===== src/rtl/fetch_pkg.sv =====
// Shared types and constants for the instruction-fetch queue.
//   fetch_slot_t  : one ring entry {pc, instr, filled, fault}
//   ILEN / PC_W   : instruction and stored-address widths
//   MISALIGN_MASK : address bits that must be zero for a legal fetch
//   ptr_width()   : ring pointer width (index bits plus one wrap bit)
package fetch_pkg;

  localparam int unsigned ILEN = 32;
  localparam int unsigned PC_W = 32;
  localparam logic [1:0] MISALIGN_MASK = 2'b11;

  typedef struct packed {
    logic [PC_W-1:0] pc;
    logic [ILEN-1:0] instr;
    logic            filled;
    logic            fault;
  } fetch_slot_t;

  function automatic int unsigned ptr_width(input int unsigned depth);
    return $clog2(depth) + 1;
  endfunction

endpackage


===== src/rtl/fetch_slot_ring.sv =====
// In-order slot ring for the fetch queue.
//   push/push_slot   : reserve the tail slot
//   fill_en/fill_data: complete the oldest unfilled slot with memory data
//   pop              : retire the head slot
//   clear            : drop every slot (pipeline flush)
//   head_slot/head_valid : head entry and whether it is occupied
//   occupancy        : reserved slot count; unfilled: reserved slots awaiting data
module fetch_slot_ring
  import fetch_pkg::*;
#(
  parameter int unsigned DEPTH = 4,
  localparam int unsigned PTR_W = ptr_width(DEPTH)
) (
  input  logic              clk,
  input  logic              a_reset_n,
  input  logic              clear,
  input  logic              push,
  input  fetch_slot_t       push_slot,
  input  logic              fill_en,
  input  logic [ILEN-1:0]   fill_data,
  input  logic              pop,
  output fetch_slot_t       head_slot,
  output logic              head_valid,
  output logic [PTR_W-1:0]  occupancy,
  output logic [PTR_W-1:0]  unfilled
);

  localparam int unsigned IDX_W = PTR_W - 1;

  fetch_slot_t      slots [DEPTH];
  logic [DEPTH-1:0] slot_valid;
  logic [PTR_W-1:0] head, tail, fill;
  logic [PTR_W-1:0] tail_next, fill_next;
  logic [IDX_W-1:0] head_idx, tail_idx, fill_idx;
  logic             scanning;
  logic             scan_filled;

  assign head_idx   = head[IDX_W-1:0];
  assign tail_idx   = tail[IDX_W-1:0];
  assign fill_idx   = fill[IDX_W-1:0];
  assign occupancy  = tail - head;
  assign head_slot  = slots[head_idx];
  assign head_valid = slot_valid[head_idx];

  always_comb begin
    unfilled = '0;
    for (int unsigned i = 0; i < DEPTH; i++) begin
      if (slot_valid[IDX_W'(i)] && !slots[IDX_W'(i)].filled)
        unfilled = unfilled + PTR_W'(1);
    end
  end

  // The fill pointer always rests on the oldest unfilled slot, or on tail.
  // After a fill (or a fault push at the resting point) it walks forward over
  // fault slots, which are born filled; a push landing in this same cycle is
  // seen through push_slot since the array is not yet updated.
  always_comb begin
    tail_next   = push ? tail + PTR_W'(1) : tail;
    fill_next   = fill_en ? fill + PTR_W'(1) : fill;
    scanning    = 1'b1;
    scan_filled = 1'b0;
    for (int unsigned i = 0; i < DEPTH; i++) begin
      if (scanning) begin
        scan_filled = (push && fill_next == tail) ? push_slot.filled
                                                  : slots[fill_next[IDX_W-1:0]].filled;
        if (fill_next == tail_next) scanning = 1'b0;
        else if (scan_filled)       fill_next = fill_next + PTR_W'(1);
        else                        scanning = 1'b0;
      end
    end
  end

  always_ff @(posedge clk) begin
    if (!a_reset_n || clear) begin
      head       <= '0;
      tail       <= '0;
      fill       <= '0;
      slot_valid <= '0;
      for (int unsigned i = 0; i < DEPTH; i++) slots[IDX_W'(i)] <= '0;
    end else begin
      if (push) begin
        slots[tail_idx]      <= push_slot;
        slot_valid[tail_idx] <= 1'b1;
        tail                 <= tail_next;
      end
      if (fill_en) begin
        slots[fill_idx].instr  <= fill_data;
        slots[fill_idx].filled <= 1'b1;
      end
      if (pop) begin
        slot_valid[head_idx] <= 1'b0;
        head                 <= head + PTR_W'(1);
      end
      fill <= fill_next;
    end
  end

endmodule


===== src/rtl/fetch_queue.sv =====
// Instruction-fetch stage between the PC block and decode.
//   cmd_*      : fetch address handshake from the PC
//   imem_req_* : read requests to instruction memory
//   imem_rsp_* : in-order read data, one beat per accepted request
//   flush      : drop all slots; in-flight responses are discarded on arrival
//   dec_*      : head instruction {instr, pc, fault} to decode
module fetch_queue
  import fetch_pkg::*;
#(
  parameter int unsigned DEPTH  = 4,
  parameter int unsigned ADDR_W = 32,
  parameter int unsigned DATA_W = 32
) (
  input  logic              clk,
  input  logic              a_reset_n,
  input  logic [ADDR_W-1:0] cmd_address,
  input  logic              cmd_valid,
  output logic              cmd_ready,
  output logic              imem_req_valid,
  input  logic              imem_req_ready,
  output logic [ADDR_W-1:0] imem_req_addr,
  input  logic              imem_rsp_valid,
  input  logic [DATA_W-1:0] imem_rsp_data,
  input  logic              flush,
  output logic              dec_valid,
  input  logic              dec_ready,
  output logic [DATA_W-1:0] dec_instr,
  output logic [ADDR_W-1:0] dec_pc,
  output logic              dec_fault
);

  localparam int unsigned PTR_W = ptr_width(DEPTH);
  localparam int unsigned CW    = PTR_W + 1;
  localparam logic [CW-1:0] DEPTH_LIM = CW'(DEPTH);

  logic             misaligned, credit, accept, rsp_fill, pop, head_valid;
  logic [PTR_W-1:0] occupancy, unfilled, drop_cnt;
  logic [CW-1:0]    committed;
  fetch_slot_t      push_slot, head_slot;

  assign misaligned = |(cmd_address[1:0] & MISALIGN_MASK);

  // Slots in use plus responses still owed to flushed slots bound new requests.
  assign committed = {1'b0, occupancy} + {1'b0, drop_cnt};
  assign credit    = committed < DEPTH_LIM;

  assign cmd_ready      = a_reset_n && credit && !flush && (misaligned || imem_req_ready);
  assign imem_req_valid = a_reset_n && cmd_valid && credit && !flush && !misaligned;
  assign imem_req_addr  = a_reset_n ? cmd_address : '0;
  assign accept         = cmd_valid && cmd_ready;

  always_comb begin
    push_slot        = '0;
    push_slot.pc     = PC_W'(cmd_address);
    push_slot.filled = misaligned;
    push_slot.fault  = misaligned;
  end

  assign rsp_fill  = imem_rsp_valid && !flush && drop_cnt == '0 && unfilled != '0;
  assign dec_valid = a_reset_n && head_valid && head_slot.filled && !flush;
  assign pop       = dec_valid && dec_ready;
  assign dec_instr = (a_reset_n && !head_slot.fault) ? DATA_W'(head_slot.instr) : '0;
  assign dec_pc    = a_reset_n ? ADDR_W'(head_slot.pc) : '0;
  assign dec_fault = a_reset_n && head_slot.fault;

  fetch_slot_ring #(.DEPTH(DEPTH)) u_ring (
    .clk        (clk),
    .a_reset_n  (a_reset_n),
    .clear      (flush),
    .push       (accept),
    .push_slot  (push_slot),
    .fill_en    (rsp_fill),
    .fill_data  (ILEN'(imem_rsp_data)),
    .pop        (pop),
    .head_slot  (head_slot),
    .head_valid (head_valid),
    .occupancy  (occupancy),
    .unfilled   (unfilled)
  );

  // On flush every issued-but-unfilled slot becomes a response to discard;
  // a response arriving in the flush cycle itself is one of those.
  always_ff @(posedge clk) begin
    if (!a_reset_n) begin
      drop_cnt <= '0;
    end else if (flush) begin
      if (imem_rsp_valid && (drop_cnt != '0 || unfilled != '0))
        drop_cnt <= drop_cnt + unfilled - PTR_W'(1);
      else
        drop_cnt <= drop_cnt + unfilled;
    end else if (imem_rsp_valid && drop_cnt != '0) begin
      drop_cnt <= drop_cnt - PTR_W'(1);
    end
  end

  a_rsp_expected: assert property (@(posedge clk) disable iff (!a_reset_n)
    !(imem_rsp_valid && drop_cnt == '0 && unfilled == '0));

endmodule


===== config.mk =====
export PLATFORM = asap7
export DESIGN_NAME = fetch_queue
export DESIGN_NICKNAME = d
export VERILOG_FILES = /design/src/rtl/fetch_pkg.sv /design/src/rtl/fetch_slot_ring.sv /design/src/rtl/fetch_queue.sv
export SDC_FILE = /design/constraint.sdc
export NUM_CORES = 1
export LEC_CHECK = 0
export BUFFER_PORTS_ARGS = -buffer_cell BUFx2_ASAP7_75t_R
export CORE_UTILIZATION = 62
export CORNER = TC
export CTS_CLUSTER_DIAMETER = 25
export DETAILED_ROUTE_END_ITERATION = 8
export GPL_TIMING_DRIVEN = 0
export PLACE_DENSITY = 0.94
export SLEW_MARGIN = 10
export SYNTH_ARGS = -nofsm -noshare
export SYNTH_HDL_FRONTEND = slang
export SYNTH_HIERARCHICAL = 1
export SYNTH_MINIMUM_KEEP_SIZE = 0
export SYNTH_SLANG_ARGS = --single-unit

===== constraint.sdc =====
# times in ps, capacitances in fF
create_clock -name clk -period 1860 [get_ports clk]
set_input_delay 93 -clock clk [delete_from_list [all_inputs] [get_ports clk]]
set_output_delay 93 -clock clk [all_outputs]
set_load 2 [all_outputs]

==> results of run 1 <==
[layout make-up]
cell class | instances | area, um2
Sequential cell | 282 | 82.2
Buffer | 206 | 15.4
Fill cell | 1972 | 121
Multi-Input combinational cell | 1497 | 148
Timing Repair Buffer | 169 | 12.3
Tie cell | 96 | 4.20
Tap cell | 148 | 4.32
Clock inverter | 1 | 0.0729
Inverter | 162 | 7.17
Clock buffer | 59 | 7.90
[path summary, 6_finish.rpt]
check / start / endpoint / slack [ps] / cells after the start
worst min-delay path: imem_rsp_data[5] / u_ring/slots[1][7] / 24 / 2
worst max-delay path: u_ring/tail[0] / u_ring/fill[2] / 777 / 29
worst max register to register: u_ring/tail[0] / u_ring/fill[2] / 777 / 29
worst min register to register: u_ring/slots[3][58] / u_ring/slots[3][58] / 76 / 2
[flip-flops by register name (all words and copies together) (netlist names), named ones only]
signal	flops
u_ring/fill	3
u_ring/slot_valid	4
drop_cnt	3
u_ring/slots	264
u_ring/head	3
u_ring/tail	3
[cells by family (layout without fill, tap and decap cells)]
group	after synthesis	count (layout)	synth area share (%)
adders and majority gates	3	3	0.213
DFF	282	282	32.5
AOI/OAI and AO/OA	668	668	28.2
and+or+nand+nor	790	790	27.9
buffers and inverters	368	597	8.92
xor gates and xnor gates	36	36	2.30
other	1	96	0.0173
[per-stage QoR]
stage | setup WS (ps) | instances
6_report | 777 | 2620
3_3_place_gp | 808 | 2560
3_5_place_dp | 791 | 2560
4_1_cts | 785 | 2620
5_1_grt | 748 | 2620
2_1_floorplan | 854 | 2243
[placed cells by master, fill, tap and decap left out, types with 8 or more instances in the layout]
cell	Yosys	final
AND2x2	137	137
AND3x1	97	97
AND4x1	12	12
AO21x1	236	236
AO32x1	77	77
BUFx2	196	382
BUFx8	0	30
DFFHQNx1	282	282
INVx1	160	160
NAND2x1	195	195
NOR2x1	140	140
OA211x2	213	213
OA21x2	102	102
OR2x2	41	41
OR3x1	142	142
TIELOx1	1	96
XNOR2x2	24	24
XOR2x2	8	8
[power groups by stage]
stage	logic (mW)	registers, mW	clock network, mW
final	0.0330	0.182	0.142
after floorplan	0.0228	0.188	0
after CTS	0.0324	0.182	0.140
after global routing	0.0340	0.182	0.146
after global placement	0.0317	0.188	0
after detailed placement	0.0323	0.188	0
[worst max-delay path, delay by kind of cell, from the launching register on]
family	cells	cell delay [ps]
AO/OA/AOI/OAI	11	402
AND/OR/NAND/NOR	9	316
XOR/XNOR	4	154
buffers and inverters	4	100
flip-flops	1	66
adder cells (fa/ha/maj)	1	19
[per-layer routing]
| layer | routed length (um) | up-vias | track usage [%] |
|---|---|---|---|
| M3 | 3250 | 2401 | 33.5 |
| M5 | 241 | 0 | 3.53 |
| M2 | 1980 | 11000 | 35.7 |
| M4 | 1250 | 269 | 5.05 |
| M7 | 0 | - | 0.0116 |
| M6 | 0 | 0 | 0.0128 |
| M1 | - | 7976 | - |
==> reports/qor.csv, run 1 <==
metric;value;unit
htree_levels;2;
critPathMaxFanout;10;
holdBufCountCts;0;
grt.total_usage;16.0;%
core_area;402;um2
setup_viol;0;
slew_viol_final;0;
slew_headroom;59.8;%
cts_tree;built;
layout_min_cycle_time;1083;ps
clock_power_share;39.7;%
wl_per_cell;2.57;um
syn_inst;2148;
vias_per_cell;8.28;
grt_overflow;0;
power_frac_comb;9.2;%
yosysSeqAreaShare;32.5;%
cellPowerDensity;1270;nW/um2
required;1937;ps
dr.pass1.iters;5;
switchingPower;85.0;uW
report.final.hold_viol_count;0;
drt-initial-drc-count;615;
cts_resized;0;
post_dp_cell_area;274;um2
finalCritPeriodShare;58.2;%
synth_area_leaders;DFFHQNx1 32%, OA211x2 9.8%, AO21x1 8.2%;
fmax;923;MHz
fin_nets;2522;
cts_buffer_depth;3;
drive_gt1_share;39.6;%
worstMarginPinSlew;129;ps
drtAntennaViolNets;0;
finalClockSkew;8.38;ps
cp.arrival;1161;ps
yosys.cell_count.top_type;DFFHQNx1;
synth-seq-cells;282;
portBuffers;169;
synth_flop_cell;DFFHQNx1;
irDropWorstVdd;0.586;mV
worstSetupPathType;reg2reg;
syn2layout_area_growth;11.4;%
clk-insertion-delay-late;97;ps
pin_count;171;
seq_power_share;51.1;%
yosysUniqueCellTypes;44;
syn_area;253;um2
drc;0;
swShare;23.8;%
cts_made_buffers;35;
drv_cap;0;
gp_congestion;0.620;
synth_common_cells;282 x DFFHQNx1, 236 x AO21x1, 213 x OA211x2;
clk_pin_slew;15;ps
slowest_stage;DFFHQNx1;
critPathMaxStageDelay;66;ps
drt_wl_total;6730;um
postSynth.asyncResetShare;0;%
final_core_util;70.0;%
start_kind;register;
rows;74;
die_w;22.2;um
grt_max_degree;12;
end_kind;register;
worst_hold_slack;24.3;ps
yosys_warnings;33;
synth_top_area_cell;DFFHQNx1;
initial_core_util;62.9;%
grt_pass1_wl;10100;um
tns;0;ps
dieArea;493;um2
vias;21700;
syn_area_per_cell;0.118;um2
cts_sinks;282;
diodes;0;
final_area;282;um2
yosysTopAreaCellShare;32.5;%
finalPower;357;uW
hp-class;in2reg;
dieHeight;22.2;um
postCtsSetupRepairBufs;0;
hpwl;4930;um
rsz0062_at_grt;false;
p_int;271;uW
root_buffer;BUFx4;
power.leakage;305;nW
status;completed;
grt_pass1_vias;19600;
No activity file was read; power rests on OpenSTA's default activity.
==> run 2: changes to the inputs <==
--- a/config.mk
+++ b/config.mk
@@ -6,12 +6,12 @@
 export NUM_CORES = 1
 export LEC_CHECK = 0
 export BUFFER_PORTS_ARGS = -buffer_cell BUFx2_ASAP7_75t_R
-export CORE_UTILIZATION = 62
+export CORE_UTILIZATION = 61
 export CORNER = TC
 export CTS_CLUSTER_DIAMETER = 25
 export DETAILED_ROUTE_END_ITERATION = 8
 export GPL_TIMING_DRIVEN = 0
-export PLACE_DENSITY = 0.94
+export PLACE_DENSITY = 0.93
 export SLEW_MARGIN = 10
 export SYNTH_ARGS = -nofsm -noshare
 export SYNTH_HDL_FRONTEND = slang
==> constraint.sdc (replaced) <==
# times in ps, capacitances in fF
create_clock -name clk -period 1070 [get_ports clk]
set_input_delay 53.5 -clock clk [delete_from_list [all_inputs] [get_ports clk]]
set_output_delay 53.5 -clock clk [all_outputs]
set_load 2 [all_outputs]
==> run 2 against run 1 <==
Sequential share of layout area shrank 0.71 points. Power up 83%. Flip-flop and latch count unchanged. Clock-buffer cell count stayed put. Combinational power up 87%. Maximum frequency is 4.1% higher. Cell count up 3.0%. Wire length rose by 2.8%. Clock power increased by 94%. Cell area up 2.5%. Register-to-register slack worse by 750 ps. Sequential power is 74% higher. Critical path type unchanged. Critical endpoint unchanged. Largest power group unchanged.
==> reports/qor.csv, run 2 (synthesized netlist as in run 1, its figures left out) <==
metric;value;unit;change
setup_viol;0;;unchanged
rows;75;;was 74
power.leakage;313;nW;was 305 nW
end_kind;register;;unchanged
largest_reg_flops;264;;unchanged
drt_wl_total;6920;um;was 6730 um
root_buffer;BUFx4;;unchanged
critPathMaxStageDelay;66;ps;about the same
cts_tree;built;;unchanged
required;1155;ps;was 1937 ps
core_area;411;um2;was 402 um2
cts_resized;0;;unchanged
drc;0;;unchanged
hpwl;4920;um;was 4930 um
dr.pass1.iters;4;;was 5
worstRegToRegCells;29;;unchanged
cts_sinks;282;;unchanged
slew_viol_final;0;;unchanged
dieArea;500;um2;was 493 um2
layout_min_cycle_time;1041;ps;was 1083 ps
die_w;22.4;um;was 22.2 um
clk-insertion-delay-late;100;ps;was 97 ps
status;completed;;unchanged
finalClockSkew;6.99;ps;was 8.38 ps
grt_pass1_vias;20100;;was 19600
drtAntennaViolNets;0;;unchanged
fin_nets;2598;;was 2522
irDropWorstVdd;1.14;mV;was 0.586 mV
drive_gt1_share;41.4;%;was 39.6%
drv_cap;0;;unchanged
rsz0062_at_grt;false;;unchanged
diodes;0;;unchanged
grt_pass1_wl;10400;um;was 10100 um
final_cell_mix;446 x BUFx2, 282 x DFFHQNx1, 236 x AO21x1, 213 x OA211x2, 195 x NAND2x1;;was 382 x BUFx2, 282 x DFFHQNx1, 236 x AO21x1, 213 x OA211x2, 195 x NAND2x1
grt.total_usage;15.9;%;was 16.0%
whs_path_depth;3;;was 2
start_kind;register;;unchanged
htree_levels;2;;unchanged
wl_per_cell;2.56;um;was 2.57 um
gp_congestion;0.626;;was 0.620
clk_pin_slew;16;ps;was 15 ps
portBuffers;169;;unchanged
cp.arrival;1125;ps;was 1161 ps
cellPowerDensity;2260;nW/um2;was 1270 nW/um2
fill_cells;1895;;was 1972
r2r_slack;29;ps;was 777 ps
cts_made_buffers;36;;was 35
drt-initial-drc-count;540;;was 615
slowest_stage;DFFHQNx1;;unchanged
dieHeight;22.4;um;was 22.2 um
grt_max_degree;12;;unchanged
pin_count;171;;unchanged
worstSetupPathType;reg2reg;;unchanged
tns;0;ps;unchanged
top_register;u_ring/slots;;unchanged
cts_buffer_depth;3;;unchanged
mostFrequentLayoutCell;BUFx2;;unchanged
syn2layout_area_growth;14.1;%;was 11.4%
reg_top3;u_ring/slots x264, u_ring/slot_valid x4;;unchanged
hp-class;in2reg;;unchanged
finalCritPeriodShare;97.3;%;was 58.2%
vias_per_cell;8.28;;about the same
grt_overflow;0;;unchanged
critPathMaxFanout;10;;unchanged
vias;22300;;was 21700
finalPower;653;uW;was 357 uW
worstMarginPinSlew;89.3;ps;was 129 ps
report.final.hold_viol_count;0;;unchanged
slew_headroom;72.1;%;was 59.8%
fmax;961;MHz;was 923 MHz
initial_core_util;61.6;%;was 62.9%
-- run 2: cell count changes in the layout (fill, tap and decap cells not counted), sizes merged --
cell,before,now
BUF,434,509
CKINVDC,0,1
INV,163,164
-- run 2: area by class of cell --
class | instances | area, um2 | share of cell area, %
multi-input cells | 1497 | 148 | 51.3
flip-flops and latches | 282 | 82.2 | 28.5
repair buffers | 244 | 17.8 | 6.18
plain buffers | 206 | 15.4 | 5.33
clock buffers | 59 | 8.91 | 3.08
inverters | 162 | 7.17 | 2.48
well taps | 150 | 4.37 | 1.51
tie cells | 96 | 4.20 | 1.45
clock inverters | 3 | 0.467 | 0.162
-- run 2: metrics by stage --
step / utilization [%] / hold slack (ps) / cell area (um2) / cells / setup slack [ps]
final: 70.3 / 7.38 / 289 / 2699 / 29.4
after global routing: 70.3 / 0.210 / 289 / 2699 / 6.95
after CTS: 70.1 / 0.519 / 288 / 2694 / 0.0695
after detailed placement: 66.6 / 75.3 / 274 / 2562 / 2.13
after global placement: 66.6 / 75.1 / 274 / 2562 / 17.0
after floorplan: - / 55.4 / 257 / 2243 / 63.9
-- run 2: critical path, delay by kind of cell (launching register included) --
kind	cells	cell delay [ps]
adder cells (fa/ha/maj)	1	19
buffers and inverters	4	97
XOR/XNOR	4	154
flip-flops	1	66
AO/OA/AOI/OAI	11	364
AND/OR/NAND/NOR	9	318
-- run 2: what timing repair did --
action,in CTS,in global routing
setup buffers,0,4
endpoints found under the hold margin,109,3
setup endpoints to repair,0,3
hold buffers,70,1
-- run 2: metal layers --
| metal | wire [um] | share of wire [%] | global-route usage, % |
|---|---|---|---|
| M7 | 0 | 0 | 0 |
| M6 | 4 | 0.058 | 0 |
| M5 | 236 | 3.4 | 3.56 |
| M4 | 1200 | 17 | 5.43 |
| M3 | 3390 | 49 | 33.3 |
| M2 | 2080 | 30 | 35.1 |
-- run 2: power by group --
group          switching, mW  total [mW]  internal (mW)  leakage, nW
logic                 0.0347      0.0617         0.0267          239
clock network          0.119       0.275          0.156         12.1
registers           0.000761       0.317          0.316         61.7
total                  0.154       0.653          0.498          313
-- run 2: path summary, 6_finish.rpt --
| kind | start | to |
|---|---|---|
| max | u_ring/tail[0] | u_ring/fill[2] |
| min | cmd_address[23] | u_ring/slots[2][57] |
| max reg2reg | u_ring/tail[0] | u_ring/fill[2] |
| min reg2reg | u_ring/slots[3][63] | u_ring/slots[3][63] |
==> run 3: changes to the inputs <==
--- a/config.mk
+++ b/config.mk
@@ -6,12 +6,13 @@
 export NUM_CORES = 1
 export LEC_CHECK = 0
 export BUFFER_PORTS_ARGS = -buffer_cell BUFx2_ASAP7_75t_R
-export CORE_UTILIZATION = 61
+export CORE_UTILIZATION = 40
 export CORNER = TC
+export CTS_BUF_LIST = BUFx4_ASAP7_75t_R
 export CTS_CLUSTER_DIAMETER = 25
 export DETAILED_ROUTE_END_ITERATION = 8
 export GPL_TIMING_DRIVEN = 0
-export PLACE_DENSITY = 0.93
+export PLACE_DENSITY = 0.69
 export SLEW_MARGIN = 10
 export SYNTH_ARGS = -nofsm -noshare
 export SYNTH_HDL_FRONTEND = slang
==> run 3 against run 2 <==
Core utilization down 23 points. Power down 2.4%. Wire length up 7.3%. Critical path depth up 1. Sequential power about the same. Clock power down 7%. Via count down 1.3%. Global-route usage down 4.3 points. Maximum frequency up 0.40%. Worst hold slack about the same. Highest routed layer unchanged.
==> reports/qor.csv, run 3 (synthesized netlist as in run 1, its figures left out) <==
metric;value;unit;change
cp.arrival;1127;ps;was 1125 ps
wl_m4;898;um;was 1200 um
drtAntennaViolNets;0;;unchanged
syn2layout_area_growth;16.1;%;was 14.1%
status;completed;;unchanged
finalClockSkew;9.50;ps;was 6.99 ps
drt_wl_total;7420;um;was 6920 um
slowest_stage;DFFHQNx1;;unchanged
layout_min_cycle_time;1036;ps;was 1041 ps
worstRegToRegCells;30;;was 29
reg_top3;u_ring/slots x264, u_ring/slot_valid x4;;unchanged
clk_pin_slew;19;ps;was 16 ps
fin_nets;2653;;was 2598
cts_tree;built;;unchanged
required;1161;ps;was 1155 ps
drive_gt1_share;42.9;%;was 41.4%
root_buffer;BUFx4;;unchanged
initial_core_util;40.6;%;was 61.6%
dieArea;737;um2;was 500 um2
r2r_slack;34;ps;was 29 ps
clk-insertion-delay-late;108;ps;was 100 ps
worst_hold_slack;7.36;ps;was 7.38 ps
dieHeight;27.2;um;was 22.4 um
hold_end;u_ring/slots[3][14];;was u_ring/slots[2][57]
report.final.hold_viol_count;0;;unchanged
fill_cells;3210;;was 1895
path_delay_family;compound AO/OA/AOI/OAI gates;;unchanged
grt_pass1_vias;19700;;was 20100
startpoint;u_ring/tail[0];;unchanged
end_kind;register;;unchanged
timing.rr.end;u_ring/fill[2];;unchanged
pin_count;171;;unchanged
drc;0;;unchanged
cts_resized;0;;unchanged
cts_made_buffers;52;;was 36
power.leakage;314;nW;was 313 nW
cts_sinks;282;;unchanged
largest_reg_flops;264;;unchanged
critPathMaxStageDelay;67;ps;was 66 ps
grt_overflow;0;;unchanged
start_kind;register;;unchanged
portBuffers;169;;unchanged
top_register;u_ring/slots;;unchanged
drv_cap;0;;unchanged
drt-initial-drc-count;615;;was 540
cellPowerDensity;2170;nW/um2;was 2260 nW/um2
worstMarginPinSlew;86.5;ps;was 89.3 ps
routedLengthm2;2690;um;was 2080 um
grt.total_usage;11.7;%;was 15.9%
dr.pass1.iters;4;;unchanged
wl_per_cell;2.61;um;was 2.56 um
worstSetupPathType;reg2reg;;unchanged
whs_path_depth;4;;was 3
vias_per_cell;7.74;;was 8.28
mostFrequentLayoutCell;BUFx2;;unchanged
grt_pass1_wl;10800;um;was 10400 um
finalWorstSetupSlack;33.5;ps;was 29.4 ps
setup_viol;0;;unchanged
grt_max_degree;17;;was 12
critPathMaxFanout;10;;unchanged
wl_m3;3610;um;was 3390 um
worst-path-buf-inv;6;;was 4
slew_headroom;73.0;%;was 72.1%
finalCritPeriodShare;96.9;%;was 97.3%
diodes;0;;unchanged
hp-class;in2reg;;unchanged
cts_buffer_depth;3;;unchanged
reg2reg_from;u_ring/tail[0];;unchanged
fmax;965;MHz;was 961 MHz
final_cell_mix;474 x BUFx2, 282 x DFFHQNx1, 236 x AO21x1, 213 x OA211x2, 195 x NAND2x1;;was 446 x BUFx2, 282 x DFFHQNx1, 236 x AO21x1, 213 x OA211x2, 195 x NAND2x1
hp-start;imem_rsp_data[12];;was cmd_address[23]
die_w;27.2;um;was 22.4 um
place_worst_setup_slack;-3.29;ps;was 2.13 ps
slew_viol_final;0;;unchanged
htree_levels;2;;unchanged
irDropWorstVdd;0.861;mV;was 1.14 mV
vias;22000;;was 22300
gp_congestion;0.592;;was 0.626
hpwl;5310;um;was 4920 um
rows;92;;was 75
rsz0062_at_grt;false;;unchanged
core_area;624;um2;was 411 um2
==> run 3: changes by cell type in the layout (fill, tap and decap cells not counted), moves of 2 or more <==
| cell | before | now |
|---|---|---|
| BUFx4 | 5 | 79 |
| BUFx8 | 31 | 0 |
| BUFx2 | 446 | 474 |
| BUFx4f | 10 | 0 |
| BUFx24 | 2 | 0 |
| INVx2 | 0 | 7 |
==> run 3: repair_timing <==
item	4_1_cts	5_1_grt
setup buffers	2	3
pin swaps	0	1
cloned	0	0
hold buffers	96	13
setup endpoints to repair	1	1
endpoints found under the hold margin	185	16
==> run 3: final cells by class <==
type | instances | area, um2 | area share (%)
tap | 231 | 6.74 | 2.29
clock inverter | 11 | 1.02 | 0.347
multi-input combinational | 1497 | 148 | 50.5
sequential | 282 | 82.2 | 28.0
clock buffer | 79 | 8.06 | 2.74
tie | 96 | 4.20 | 1.43
timing repair buffer | 283 | 20.8 | 7.07
buffer | 206 | 15.4 | 5.24
inverter | 162 | 7.17 | 2.44
==> run 3: how the worst max path moves through the flow <==
| stage | cells after the start | slack (ps) | to |
|---|---|---|---|
| finish | 30 | 34 | u_ring/fill[2] |
| global route | 30 | 7 | u_ring/fill[2] |
| CTS | 28 | 27 | u_ring/fill[2] |
| detailed placement | 29 | -3 | u_ring/fill[2] |
| global placement | 29 | 6 | u_ring/fill[2] |
| floorplan | 29 | 64 | u_ring/fill[2] |
==> run 3: metrics by stage <==
| stage | cells | setup TNS [ps] | area [um2] | power [mW] | util [%] |
|---|---|---|---|---|---|
| finish | 2847 | 0 | 294 | 0.637 | 47.1 |
| global placement | 2643 | 0 | 276 | 0.383 | 44.3 |
| detailed placement | 2643 | -3.29 | 276 | 0.384 | 44.3 |
| floorplan | 2243 | 0 | 257 | 0.366 | - |
| global route | 2847 | 0 | 294 | 0.652 | 47.1 |
| CTS | 2831 | 0 | 293 | 0.636 | 46.9 |
==> run 3: routing by layer <==
layer	vias up	share of wire, %	track usage [%]
M1	8251	-	-
M4	234	12	2.51
M5	2	3.1	2.62
M7	-	0	0
M3	1717	49	24.1
M2	11800	36	27.3
M6	0	0.027	0
==> run 3: worst register-to-register path, delay by kind of cell (launching register included) <==
kind / cells / stage delay [ps]
flops: 1 / 67
fa+ha+maj: 1 / 19
simple gates: 10 / 344
compound gates: 11 / 343
xor+xnor: 2 / 75
buf+inv: 6 / 171
==> run 3: power by group <==
part	switching (mW)	total (mW)	internal [mW]
registers	0.000724	0.315	0.314
clock network	0.124	0.257	0.134
logic	0.0357	0.0645	0.0285
total	0.160	0.637	0.477
